## config.mk

```make
export PLATFORM = asap7
export DESIGN_NAME = hex_alu
export DESIGN_NICKNAME = d
export VERILOG_FILES = /design/src/rtl/hex_calc_pkg.sv /design/src/rtl/hex_alu_div.sv /design/src/rtl/hex_alu.sv
export SDC_FILE = /design/constraint.sdc
export NUM_CORES = 1
export LEC_CHECK = 0
export BUFFER_PORTS_ARGS = -buffer_cell BUFx3_ASAP7_75t_R
export CAP_MARGIN = 40
export CORE_ASPECT_RATIO = 0.7
export CORE_MARGIN = 1
export CORE_UTILIZATION = 61
export CORNER = WC
export DETAILED_ROUTE_END_ITERATION = 16
export GPL_ROUTABILITY_DRIVEN = 1
export PLACE_DENSITY = 0.81
export SETUP_SLACK_MARGIN = 40.0
export SLEW_MARGIN = 10
export SYNTH_ARGS = -nofsm -noshare
export SYNTH_HDL_FRONTEND = slang
export SYNTH_HIERARCHICAL = 1
export SYNTH_MINIMUM_KEEP_SIZE = 0
export SYNTH_SLANG_ARGS = --single-unit
```

## constraint.sdc

```tcl
# times in ps, capacitances in fF
create_clock -name clk -period 2150 [get_ports clk]
set_input_delay 107.5 -clock clk [delete_from_list [all_inputs] [get_ports clk]]
set_output_delay 107.5 -clock clk [all_outputs]
set_load 2 [all_outputs]
```

## src/rtl/hex_calc_pkg.sv

```systemverilog
// Shared codes for the hex calculator: operator/data-type encodings,
// ALU FSM states and the default operand width.
package hex_calc_pkg;

  localparam int DATA_W_DEF = 16;

  localparam logic [4:0] OP_ADD = 5'd1;
  localparam logic [4:0] OP_SUB = 5'd2;
  localparam logic [4:0] OP_MUL = 5'd3;
  localparam logic [4:0] OP_DIV = 5'd4;

  localparam logic [3:0] TYPE_SIGNED   = 4'd1;
  localparam logic [3:0] TYPE_UNSIGNED = 4'd2;

  typedef enum logic [2:0] {
    IDLE    = 3'd0,
    EXEC    = 3'd1,
    DIV_RUN = 3'd2,
    DIV_FIX = 3'd3,
    DONE    = 3'd4
  } alu_state_t;

endpackage

```

## src/rtl/hex_alu_div.sv

```systemverilog
// Unsigned iterative restoring divider: one quotient bit per cycle,
// DATA_W cycles after start; done flags the cycle of the final step.
module hex_alu_div #(
  parameter int DATA_W = 16
) (
  input  logic              clk,
  input  logic              n_rst,
  input  logic              start,
  input  logic [DATA_W-1:0] dividend,
  input  logic [DATA_W-1:0] divisor,
  output logic              done,
  output logic [DATA_W-1:0] quotient,
  output logic [DATA_W-1:0] remainder
);

  localparam int CW = $clog2(DATA_W);

  logic              run;
  logic [CW-1:0]     cnt;
  logic [DATA_W-1:0] dvs;
  logic [DATA_W:0]   trial;
  logic [DATA_W:0]   diff;

  // quotient doubles as the dividend shift register
  always_comb begin
    trial = {remainder, quotient[DATA_W-1]};
    diff  = trial - {1'b0, dvs};
  end

  assign done = run && (cnt == CW'(DATA_W-1));

  always_ff @(posedge clk or negedge n_rst) begin
    if (!n_rst) begin
      run       <= 1'b0;
      cnt       <= '0;
      dvs       <= '0;
      quotient  <= '0;
      remainder <= '0;
    end else if (start) begin
      run       <= 1'b1;
      cnt       <= '0;
      dvs       <= divisor;
      quotient  <= dividend;
      remainder <= '0;
    end else if (run) begin
      remainder <= diff[DATA_W] ? trial[DATA_W-1:0] : diff[DATA_W-1:0];
      quotient  <= {quotient[DATA_W-2:0], ~diff[DATA_W]};
      cnt       <= cnt + 1'b1;
      if (done) run <= 1'b0;
    end
  end

endmodule

```

## src/rtl/hex_alu.sv

```systemverilog
// Hex calculator execution stage: add/sub/mul/div, signed or unsigned.
// Define HEX_ALU_SEQ_MUL_EN for a shift-add multiplier sharing DIV_RUN/DIV_FIX.
module hex_alu
  import hex_calc_pkg::*;
#(
  parameter int DATA_W = DATA_W_DEF
) (
  input  logic                clk,
  input  logic                n_rst,
  input  logic                parser_done,
  input  logic [4:0]          operator,
  input  logic [3:0]          data_type,
  input  logic [DATA_W-1:0]   src1,
  input  logic [DATA_W-1:0]   src2,
  output logic                busy,
  output logic                calc_done,
  output logic [2*DATA_W-1:0] result,
  output logic [DATA_W-1:0]   remainder,
  output logic                div_by_zero,
  output logic                op_err
);

  localparam int RW = 2*DATA_W;

  alu_state_t        state;
  logic [4:0]        op_q;
  logic              sgn_q;
  logic [DATA_W-1:0] a_q, b_q;

  logic              a_neg, b_neg;
  logic [RW-1:0]     a_ext, b_ext;
  logic [DATA_W-1:0] a_mag, b_mag;
  logic [RW-1:0]     q_fix;
  logic [DATA_W-1:0] r_fix;

  logic              div_start, div_done;
  logic [DATA_W-1:0] div_q, div_r;

  always_comb begin
    a_neg = sgn_q & a_q[DATA_W-1];
    b_neg = sgn_q & b_q[DATA_W-1];
    a_ext = {{DATA_W{a_neg}}, a_q};
    b_ext = {{DATA_W{b_neg}}, b_q};
    a_mag = a_neg ? (DATA_W'(0) - a_q) : a_q;
    b_mag = b_neg ? (DATA_W'(0) - b_q) : b_q;
    // truncate toward zero: quotient sign from both, remainder from dividend
    q_fix = (a_neg ^ b_neg) ? (RW'(0) - {{DATA_W{1'b0}}, div_q}) : {{DATA_W{1'b0}}, div_q};
    r_fix = a_neg ? (DATA_W'(0) - div_r) : div_r;
  end

  assign div_start = (state == EXEC) && (op_q == OP_DIV) && (b_q != '0);

  hex_alu_div #(.DATA_W(DATA_W)) u_div (
    .clk       (clk),
    .n_rst     (n_rst),
    .start     (div_start),
    .dividend  (a_mag),
    .divisor   (b_mag),
    .done      (div_done),
    .quotient  (div_q),
    .remainder (div_r)
  );

`ifdef HEX_ALU_SEQ_MUL_EN
  localparam int CW = $clog2(DATA_W);
  logic              mul_mode;
  logic [RW-1:0]     mcand, prod;
  logic [DATA_W-1:0] mplier;
  logic [CW-1:0]     mcnt;
`endif

  always_ff @(posedge clk or negedge n_rst) begin
    if (!n_rst) begin
      state       <= IDLE;
      op_q        <= '0;
      sgn_q       <= 1'b0;
      a_q         <= '0;
      b_q         <= '0;
      busy        <= 1'b0;
      calc_done   <= 1'b0;
      result      <= '0;
      remainder   <= '0;
      div_by_zero <= 1'b0;
      op_err      <= 1'b0;
`ifdef HEX_ALU_SEQ_MUL_EN
      mul_mode    <= 1'b0;
      mcand       <= '0;
      prod        <= '0;
      mplier      <= '0;
      mcnt        <= '0;
`endif
    end else begin
      case (state)
        IDLE: begin
          calc_done <= 1'b0;
          if (parser_done) begin
            op_q        <= operator;
            sgn_q       <= (data_type == TYPE_SIGNED);
            a_q         <= src1;
            b_q         <= src2;
            busy        <= 1'b1;
            div_by_zero <= 1'b0;
            op_err      <= 1'b0;
            state       <= EXEC;
          end
        end
        EXEC: begin
          state     <= DONE;
          remainder <= '0;
          case (op_q)
            OP_ADD: result <= a_ext + b_ext;
            OP_SUB: result <= a_ext - b_ext;
`ifdef HEX_ALU_SEQ_MUL_EN
            OP_MUL: begin
              mul_mode <= 1'b1;
              mcand    <= RW'(a_mag);
              mplier   <= b_mag;
              prod     <= '0;
              mcnt     <= '0;
              state    <= DIV_RUN;
            end
`else
            OP_MUL: result <= a_ext * b_ext;
`endif
            OP_DIV: begin
              if (b_q == '0) begin
                result      <= '0;
                remainder   <= a_q;
                div_by_zero <= 1'b1;
              end else begin
`ifdef HEX_ALU_SEQ_MUL_EN
                mul_mode <= 1'b0;
`endif
                state <= DIV_RUN;
              end
            end
            default: begin
              result <= '0;
              op_err <= 1'b1;
            end
          endcase
        end
        DIV_RUN: begin
`ifdef HEX_ALU_SEQ_MUL_EN
          if (mul_mode) begin
            prod   <= prod + (mplier[0] ? mcand : RW'(0));
            mcand  <= mcand << 1;
            mplier <= mplier >> 1;
            mcnt   <= mcnt + 1'b1;
            if (mcnt == CW'(DATA_W-1)) state <= DIV_FIX;
          end else if (div_done) state <= DIV_FIX;
`else
          if (div_done) state <= DIV_FIX;
`endif
        end
        DIV_FIX: begin
          state <= DONE;
`ifdef HEX_ALU_SEQ_MUL_EN
          if (mul_mode) begin
            result    <= (a_neg ^ b_neg) ? (RW'(0) - prod) : prod;
            remainder <= '0;
          end else begin
            result    <= q_fix;
            remainder <= r_fix;
          end
`else
          result    <= q_fix;
          remainder <= r_fix;
`endif
        end
        DONE: begin
          calc_done <= 1'b1;
          busy      <= 1'b0;
          state     <= IDLE;
        end
        default: state <= IDLE;
      endcase
    end
  end

endmodule

```

==> results.json, run 1 <==
{
  "status": "completed",
  "multi_input_area_um2": 227.3,
  "via_count": 23870,
  "worstReg2RegStart": "a_q[15]$_DFFE_PN0P_",
  "gp_congestion": 0.6723,
  "netlist_area_um2": 319.5,
  "nFillCells": 2610,
  "fmax_mhz": 610.5,
  "synth_seq_cells": 146,
  "crit_path_end_kind": "flip-flop",
  "htreeDepth": 4,
  "fin_crit_ps": 1638,
  "grt_pass1_vias": 21850,
  "finalSetupViolations": 0,
  "yosysTopAreaCell": "DFFASRHQNx1",
  "overflow": 0,
  "reg2reg_depth": 22,
  "syn_inst": 2706,
  "wl_per_cell_um": 2.562,
  "cts.clk_slew.worst_paths_ps": 22,
  "hold_viol": 0,
  "rr_endpoint": "result[29]$_DFFE_PN0P_",
  "port_buffers": 95,
  "slew_viol_final": 0,
  "crit_top_cell": "INVx1",
  "viasPerCell": 7.873,
  "synth.top_cells.by_count": "506 x INVx1, 264 x NOR2x1, 232 x FAx1",
  "synthFlopType": "DFFASRHQNx1",
  "path_cells": "BUFx2, NOR2x1, OA211x2, XOR2x2, INVx1, FAx1, INVx1, FAx1, INVx1, FAx1, INVx1, FAx1, XOR2x2, AND4x1, INVx1, OR2x2, OR3x1, OA211x2, OA31x2, XOR2x2, AO21x1, OA21x2",
  "die_y_um": 21.15,
  "drt_iter0_drc": 878,
  "area_growth_pct": 5.435,
  "core_area_um2": 516.4,
  "cts.repair.resized": 0,
  "drive_above_1_share_pct": 35.08,
  "insertion_delay_ps": 118,
  "firstDrtPassIters": 5,
  "yosys_warnings": 33,
  "crit_arrival_ps": 1722,
  "cts_root_buf": "BUFx8",
  "finalNetCount": 3119,
  "critPathKind": "flip-flop to flip-flop",
  "synthArstFlopShare_pct": 100.0,
  "cts_hold_buffers": 0,
  "die_area_um2": 620.8,
  "rsz0062_at_grt": "no",
  "synthTopCellsByArea": "DFFASRHQNx1 17%, FAx1 15%, XNOR2x2 9.1%, NOR2x1 7.2%, INVx1 6.9%",
  "clockBufferDepth": 2,
  "die_x_um": 29.35,
  "grtUsageTotal_pct": 15.18,
  "antenna_cells": 0,
  "worst_slew_pin_slew_ps": 265.3,
  "cp_slowest_stage_delay_ps": 175,
  "rows": 70,
  "reg2reg_setup_slack_ps": 512,
  "hold_path_class": "primary input to asynchronous set/reset pin",
  "drcViolationCount": 0,
  "synth_top_area_share_pct": 17.32,
  "start_kind": "flip-flop",
  "finalCritPeriodShare_pct": 76.19,
  "cts_tree": "built",
  "io_pins": 96,
  "yosysSeqAreaShare_pct": 17.32,
  "synth_most_common_cell": "INVx1",
  "dpl.hpwl_um": 6197,
  "routed_wl_um": 7769,
  "cts_inserted_buffers": 17,
  "worst-path-max-fanout": 28,
  "detail-route-antenna-nets": 0,
  "yosysUniqueCellTypes": 55,
  "worst_path_max_delay_cell": "FAx1",
  "fin_tns_setup_ps": 0,
  "relSlewSlack_pct": 17.11,
  "grt_pass1_wl_um": 11990,
  "floorplan.initialDensity_pct": 61.87,
  "finClkSkew_ps": 10.52,
  "regArea_um2": 55.35,
  "clkSinkCount": 146,
  "postCtsSetupBuffers": 0,
  "maxCapViolations": 0,
  "grt_max_degree": 90,
  "critPathRequiredTime_ps": 2234,
  "avgSynthCellArea_um2": 0.1181
}
-- per-stage QoR --
| stage | area (µm²) | worst slack [ps] | instances | util [%] | hold slack, ps |
|---|---|---|---|---|---|
| after floorplan | 325.8 | 685.5 | 2850 | - | 79.25 |
| after global placement | 329.2 | 565.9 | 2998 | 63.74 | 84.46 |
| after detailed placement | 329.2 | 529.6 | 2998 | 63.74 | 83.77 |
| after CTS | 336.7 | 529.3 | 3030 | 65.20 | 16.01 |
| after global routing | 336.9 | 445.1 | 3032 | 65.23 | 13.98 |
| final | 336.9 | 512.0 | 3032 | 65.23 | 17.72 |
-- metal layers --
| layer | share of wire, % | track usage [%] | vias to the layer above | wire, µm |
|---|---|---|---|---|
| M3 | 46 | 28.33 | 2483 | 3536 |
| M7 | 0.013 | 0 | - | 1 |
| M1 | - | - | 8154 | - |
| M2 | 30 | 35.88 | 13020 | 2326 |
| M6 | 0.59 | 0 | 2 | 46 |
| M5 | 1.9 | 1.848 | 17 | 145 |
| M4 | 22 | 8.836 | 201 | 1714 |
-- cell families after synthesis --
group / after synthesis / share of synthesized area [%]
buffers and inverters: 691 / 11.49
AND/OR/NAND/NOR: 778 / 21.89
XOR/XNOR: 267 / 13.44
adder cells (fa/ha/maj): 314 / 18.19
flip-flops: 146 / 17.32
AO/OA/AOI/OAI: 508 / 17.63
other: 2 / 0.02738
-- worst max-delay path by stage --
| stage | end | from |
|---|---|---|
| 2_1_floorplan | result[29]$_DFFE_PN0P_ | a_q[15]$_DFFE_PN0P_ |
| 3_3_place_gp | result[29]$_DFFE_PN0P_ | a_q[15]$_DFFE_PN0P_ |
| 3_5_place_dp | result[29]$_DFFE_PN0P_ | a_q[15]$_DFFE_PN0P_ |
| 4_1_cts | result[29]$_DFFE_PN0P_ | a_q[15]$_DFFE_PN0P_ |
| 5_1_grt | result[29]$_DFFE_PN0P_ | a_q[15]$_DFFE_PN0P_ |
| 6_report | result[29]$_DFFE_PN0P_ | a_q[15]$_DFFE_PN0P_ |
-- sequential cells by signal, indices dropped and copies added (netlist names) --
name	flops
busy	1
op_q	5
state	3
b_q	16
u_div/quotient	16
op_err	1
sgn_q	1
a_q	16
calc_done	1
u_div/dvs	16
u_div/remainder	16
result	32
div_by_zero	1
remainder	16
u_div/cnt	4
u_div/run	1
-- cell type report --
cell class	count	area share, %
Multi-Input combinational cell	1867	67.49
Sequential cell	146	16.43
Inverter	519	6.804
Timing Repair Buffer	146	3.623
Tie cell	146	1.896
Clock buffer	19	1.688
Tap cell	176	1.523
Clock inverter	13	0.5497
-- cells in the final DEF (no fill, tap or decap), drive strengths merged, types with 6 or more instances in the layout --
master / n
DFFASRHQN: 146
OA222: 6
AOI21: 32
AO22: 15
OR2: 109
OAI21: 22
FA: 232
OA22: 9
AND2: 139
NOR2: 264
TIEHI: 146
AND3: 45
BUF: 165
AND4: 21
AO21: 166
OAI22: 8
XNOR2: 189
AO32: 14
MAJ: 82
OR3: 63
OA211: 104
INV: 530
AO221: 31
OR4: 10
OA21: 84
XOR2: 78
NAND2: 113
-- worst max-delay path, delay by kind of cell, from the launching register on --
family                   cells  cell delay, ps
AO/OA/AOI/OAI                5             271
XOR/XNOR                     3             192
buffers and inverters        6             319
adder cells (fa/ha/maj)      4             437
flip-flops                   1              79
AND/OR/NAND/NOR              4             299
Power of run 1 is left out: the tool's default activity adds up to more than one toggle a clock period on the data nets, which glitch-free logic cannot reach.
==> inputs of run 2 (changes only) <==
CORE_UTILIZATION = 58   (was 61)
clock period = 1470 ps   (was 2150 ps; I/O delays follow)
==> run 2 against run 1 <==
Compared with the run above:
- worst setup slack worse by 450 ps
- core utilization down 1.9 points
- register-to-register slack worse by 450 ps
- non-clock buffer count up 83
- via count up 4.2%
- critical endpoint unchanged
- highest routed layer is now M6
==> results.json, run 2 (synthesis gave the netlist of run 1 again) <==
{
  "status": "completed",
  "rows": 72,
  "dpl.hpwl_um": 6430,
  "reg2reg_setup_slack_ps": 59,
  "viasPerCell": 7.975,
  "port_buffers": 95,
  "detail-route-antenna-nets": 0,
  "routed_wl_um": 8135,
  "fin_crit_ps": 1411,
  "critPathTopFamily": "adder cells",
  "overflow": 0,
  "layout_commonest_cell": "INVx1",
  "htreeDepth": 4,
  "critPathKind": "flip-flop to flip-flop",
  "regArea_um2": 55.35,
  "relSlewSlack_pct": 15.41,
  "io_pins": 96,
  "worst-path-max-fanout": 7,
  "finClkSkew_ps": 20.86,
  "setup_ws_ps": 59.34,
  "fin_tns_setup_ps": 0,
  "hold_viol": 0,
  "drt_iter0_drc": 789,
  "firstDrtPassIters": 7,
  "placedCellCount": 3044,
  "cp_slowest_stage_delay_ps": 127,
  "drive_above_1_share_pct": 37.02,
  "crit_arrival_ps": 1500,
  "place_ws_ps": 5.923,
  "fmax_mhz": 708.9,
  "antenna_cells": 0,
  "die_area_um2": 650.2,
  "cts_root_buf": "BUFx8",
  "drcViolationCount": 0,
  "start_kind": "flip-flop",
  "slew_viol_final": 0,
  "area_growth_pct": 7.917,
  "clkSinkCount": 146,
  "finalSetupViolations": 0,
  "cts.clk_slew.worst_paths_ps": 24,
  "floorplan.initialDensity_pct": 58.64,
  "grtUsageTotal_pct": 15.14,
  "clockBufferDepth": 2,
  "insertion_delay_ps": 126,
  "worst_path_max_delay_cell": "FAx1",
  "regMostFlops": "result",
  "die_x_um": 30.05,
  "hold_path_class": "primary input to flip-flop",
  "critPathBufInv": 8,
  "fin_cells": 3120,
  "mostFrequentLayoutCells": "502 x INVx1, 264 x NOR2x1, 232 x FAx1",
  "finalNetCount": 3202,
  "nFillCells": 2652,
  "rsz0062_at_grt": "yes",
  "critPathRequiredTime_ps": 1559,
  "multi_input_area_um2": 227.3,
  "crit_path_end_kind": "flip-flop",
  "core_area_um2": 544.8,
  "die_y_um": 21.64,
  "largest_reg_flops": 32,
  "gp_congestion": 0.6712,
  "grt_pass1_vias": 22480,
  "cts_tree": "built",
  "wl_per_cell_um": 2.607,
  "via_count": 24880,
  "worst_slew_pin_slew_ps": 270.7,
  "cts_inserted_buffers": 17,
  "maxCapViolations": 0,
  "grt_max_degree": 83,
  "finalCritPeriodShare_pct": 95.96,
  "grt_pass1_wl_um": 12360
}
## run 2: cell types whose count changed in the layout (fill, tap and decap cells not counted), sizes merged
cell	delta
BUF	+81
CKINVDC	+3
INV	-1
## run 2: path summary, 6_finish.rpt
path / depth (start not counted) / to / from
setup / recovery: 26 / result[29]$_DFFE_PN0P_ / sgn_q$_DFFE_PN0P_
hold / removal: 3 / busy$_DFFE_PN0P_ / parser_done
setup reg to reg: 26 / result[29]$_DFFE_PN0P_ / sgn_q$_DFFE_PN0P_
hold reg to reg: 1 / remainder[5]$_DFFE_PN0P_ / remainder[5]$_DFFE_PN0P_
max in group asynchronous: 4 / a_q[3]$_DFFE_PN0P_ / n_rst
min in group asynchronous: 3 / u_div/cnt[1]$_DFFE_PN0P_ / n_rst
## run 2: layout make-up
| class | count | share of cell area [%] |
|---|---|---|
| Tie cell | 146 | 1.852 |
| Multi-Input combinational cell | 1867 | 65.94 |
| Clock inverter | 15 | 0.7865 |
| Tap cell | 181 | 1.531 |
| Clock buffer | 17 | 1.539 |
| Timing Repair Buffer | 229 | 5.645 |
| Inverter | 519 | 6.660 |
| Sequential cell | 146 | 16.05 |
## run 2: layer usage
layer  up-vias  wire length (µm)  global-route usage (%)  part of all wire, %
M7           -                 0                       0                    0
M4         216              1838                   9.106                   23
M1        8317                 -                       -                    -
M5          26               163                   1.912                  2.0
M2       13680              2444                   35.39                   30
M6           0                34                  0.2583                 0.42
M3        2643              3653                   28.06                   45
## run 2: stage by stage
step / utilization (%) / hold WS (ps) / area, µm²
after detailed placement: 61.07 / 84.73 / 332.7
final: 63.29 / 6.051 / 344.8
after global routing: 63.29 / 4.392 / 344.8
after global placement: 61.07 / 83.89 / 332.7
after CTS: 62.75 / 6.592 / 341.9
after floorplan: - / 45.25 / 325.9
## run 2: worst reg2reg max path: stages, from the launching register on
cell         delay [ps]
DFFASRHQNx1         100
BUFx3                42
INVx2                30
BUFx2                57
NAND2x1              29
XNOR2x2              53
AND2x2               30
XNOR2x2              58
FAx1                 72
INVx1                35
FAx1                 71
INVx1                32
FAx1                 64
INVx1                30
FAx1                 63
INVx1                29
FAx1                127
XOR2x2               84
AND4x1               58
INVx1                21
OR2x2                43
OR3x1                44
OA211x2              53
OA31x2               44
XOR2x2               49
AO21x1               27
OA21x2               31
## run 2: timing repair
item / CTS / global route
gates resized for setup: 3 / 10
endpoints found under the setup margin: 5 / 19
pin swaps: 6 / 12
endpoints found under the hold margin: 71 / 4
hold buffers: 8 / 1
gates cloned: 0 / 0
setup buffers: 7 / 28
Power of run 2 is left out for the same reason.
==> inputs of run 3 (changes only) <==
CORE_UTILIZATION = 40   (was 58)
PLACE_DENSITY = default   (was 0.81)
==> run 3 against run 2 <==
Compared with the run above:
- critical path type unchanged
- first-iteration DRC count shrank 33%
- core utilization shrank 20 points
- die area grew 41%
- critical endpoint is now result[31]$_DFFE_PN0P_
- hold slack lost 3.4 ps
- sequential cell count is the same
- count of clock-buffer cells in the layout grew 5
- cell count grew 1.5%
==> results.json, run 3 (synthesis gave the netlist of run 1 again) <==
{
  "grt_pass1_vias": 21830,
  "core_area_um2": 792.8,
  "cp_slowest_stage_delay_ps": 153,
  "top_layer": "M6",
  "overflow": 0,
  "routed_wl_um": 8658,
  "insertion_delay_ps": 122,
  "worst_path_max_delay_cell": "DFFASRHQNx1",
  "hold_viol": 0,
  "m4_length_um": 1532,
  "grtUsageTotal_pct": 11.39,
  "critPathBufInv": 7,
  "drcViolationCount": 0,
  "gp_congestion": 0.6382,
  "maxCapViolations": 0,
  "io_pins": 96,
  "die_area_um2": 917.6,
  "finClkSkew_ps": 14.45,
  "rsz0062_at_grt": "yes",
  "fmax_mhz": 721.4,
  "finalCritPeriodShare_pct": 94.30,
  "area_growth_pct": 8.187,
  "hold_path_class": "primary input to asynchronous set/reset pin",
  "htreeDepth": 4,
  "worst_slew_pin_slew_ps": 265.3,
  "route.m3.wl_um": 3711,
  "clockBufferDepth": 2,
  "grt_pass1_wl_um": 12880,
  "die_x_um": 35.78,
  "crit_path_end_kind": "flip-flop",
  "viasPerCell": 7.740,
  "rows": 87,
  "via_count": 24520,
  "cts_root_buf": "BUFx8",
  "reg2reg_depth": 26,
  "crit_top_cell": "FAx1",
  "finalNetCount": 3213,
  "fin_tns_setup_ps": 0,
  "antenna_cells": 0,
  "cts.clk_slew.worst_paths_ps": 19,
  "critPathKind": "flip-flop to flip-flop",
  "regMostFlops": "result",
  "firstDrtPassIters": 5,
  "drt_iter0_drc": 531,
  "start_kind": "flip-flop",
  "mostFrequentLayoutCells": "501 x INVx1, 263 x NOR2x1, 232 x FAx1",
  "port_buffers": 95,
  "layout_commonest_cell": "INVx1",
  "status": "completed",
  "die_y_um": 25.65,
  "cts_inserted_buffers": 17,
  "critPathTopFamily": "adder cells",
  "clkSinkCount": 146,
  "worst-path-max-fanout": 10,
  "cts_tree": "built",
  "grt_max_degree": 75,
  "wl_per_cell_um": 2.733,
  "largest_reg_flops": 32,
  "wl_m2_um": 3317,
  "fin_crit_ps": 1386,
  "crit_arrival_ps": 1495,
  "path_depth": 26,
  "critPathRequiredTime_ps": 1579,
  "floorplan.initialDensity_pct": 40.30,
  "dpl.hpwl_um": 7039,
  "detail-route-antenna-nets": 0,
  "slew_viol_final": 0,
  "drive_above_1_share_pct": 37.32,
  "relSlewSlack_pct": 17.11,
  "finalSetupViolations": 0
}
## run 3: changes by cell type in the layout (fill, tap and decap cells not counted), moves of 2 or more
| cell | delta |
|---|---|
| BUFx2 | +23 |
| BUFx3 | -12 |
| INVx3 | +4 |
| BUFx4 | +3 |
| CKINVDCx5p33 | -3 |
| BUFx5 | +2 |
| INVx5 | -2 |
| INVx8 | -2 |
## run 3: area by class of cell
cell class / instances / area [µm²]
well taps: 218 / 6.357
repair buffers: 240 / 20.15
fillers: 3996 / 447.1
clock buffers: 22 / 5.905
multi-input cells: 1867 / 227.4
flip-flops and latches: 146 / 55.35
tie cells: 146 / 6.386
clock inverters: 10 / 1.137
inverters: 519 / 22.98
## run 3: worst paths after layout
kind	from	end	slack [ps]
min in group clk	data_type[2]	sgn_q$_DFFE_PN0P_	6
hold / removal	n_rst	result[13]$_DFFE_PN0P_	3
setup / recovery	b_q[12]$_DFFE_PN0P_	result[31]$_DFFE_PN0P_	84
max in group asynchronous	n_rst	b_q[2]$_DFFE_PN0P_	1111
hold reg to reg	remainder[5]$_DFFE_PN0P_	remainder[5]$_DFFE_PN0P_	84
setup reg to reg	b_q[12]$_DFFE_PN0P_	result[31]$_DFFE_PN0P_	84
## run 3: worst reg2reg max path: stages (launching register included)
cell	delay [ps]
DFFASRHQNx1	153
BUFx2	94
NOR2x1	42
FAx1	41
INVx1	32
FAx1	56
INVx1	38
FAx1	95
INVx1	30
FAx1	66
INVx1	32
FAx1	62
INVx1	29
FAx1	97
BUFx3	39
OR2x2	36
MAJx2	45
MAJx2	45
MAJx2	45
OA21x2	39
MAJx2	42
MAJx2	45
AND3x1	25
AO21x1	33
AO221x1	43
OA21x2	37
OA22x2	39
## run 3: layer usage
layer | vias up | track usage (%)
M1 | 8346 | -
M2 | 13950 | 29.29
M3 | 2065 | 19.80
M4 | 152 | 6.103
M5 | 12 | 0.9434
M6 | 0 | 0
M7 | - | 0
## run 3: repair_timing
item | CTS | global route
hold buffers | 24 | 0
endpoints found under the setup margin | 3 | 18
resized for setup | 0 | 7
endpoints found under the hold margin | 92 | 0
pin swaps | 2 | 10
setup buffers | 4 | 25
## run 3: stage by stage
step           cell area [µm²]  setup slack, ps  std cells  hold slack (ps)  util, %
6_report                 345.7            83.84       3168            2.696    43.60
5_1_grt                  345.7            37.04       3168           0.1631    43.60
4_1_cts                  343.2            43.26       3143           0.6464    43.29
3_5_place_dp             334.1            24.25       3083            84.77    42.14
3_3_place_gp             334.1            25.88       3083            83.91    42.14
2_1_floorplan            325.9            43.82       2850            45.25        -
Power of run 3 is left out for the same reason.
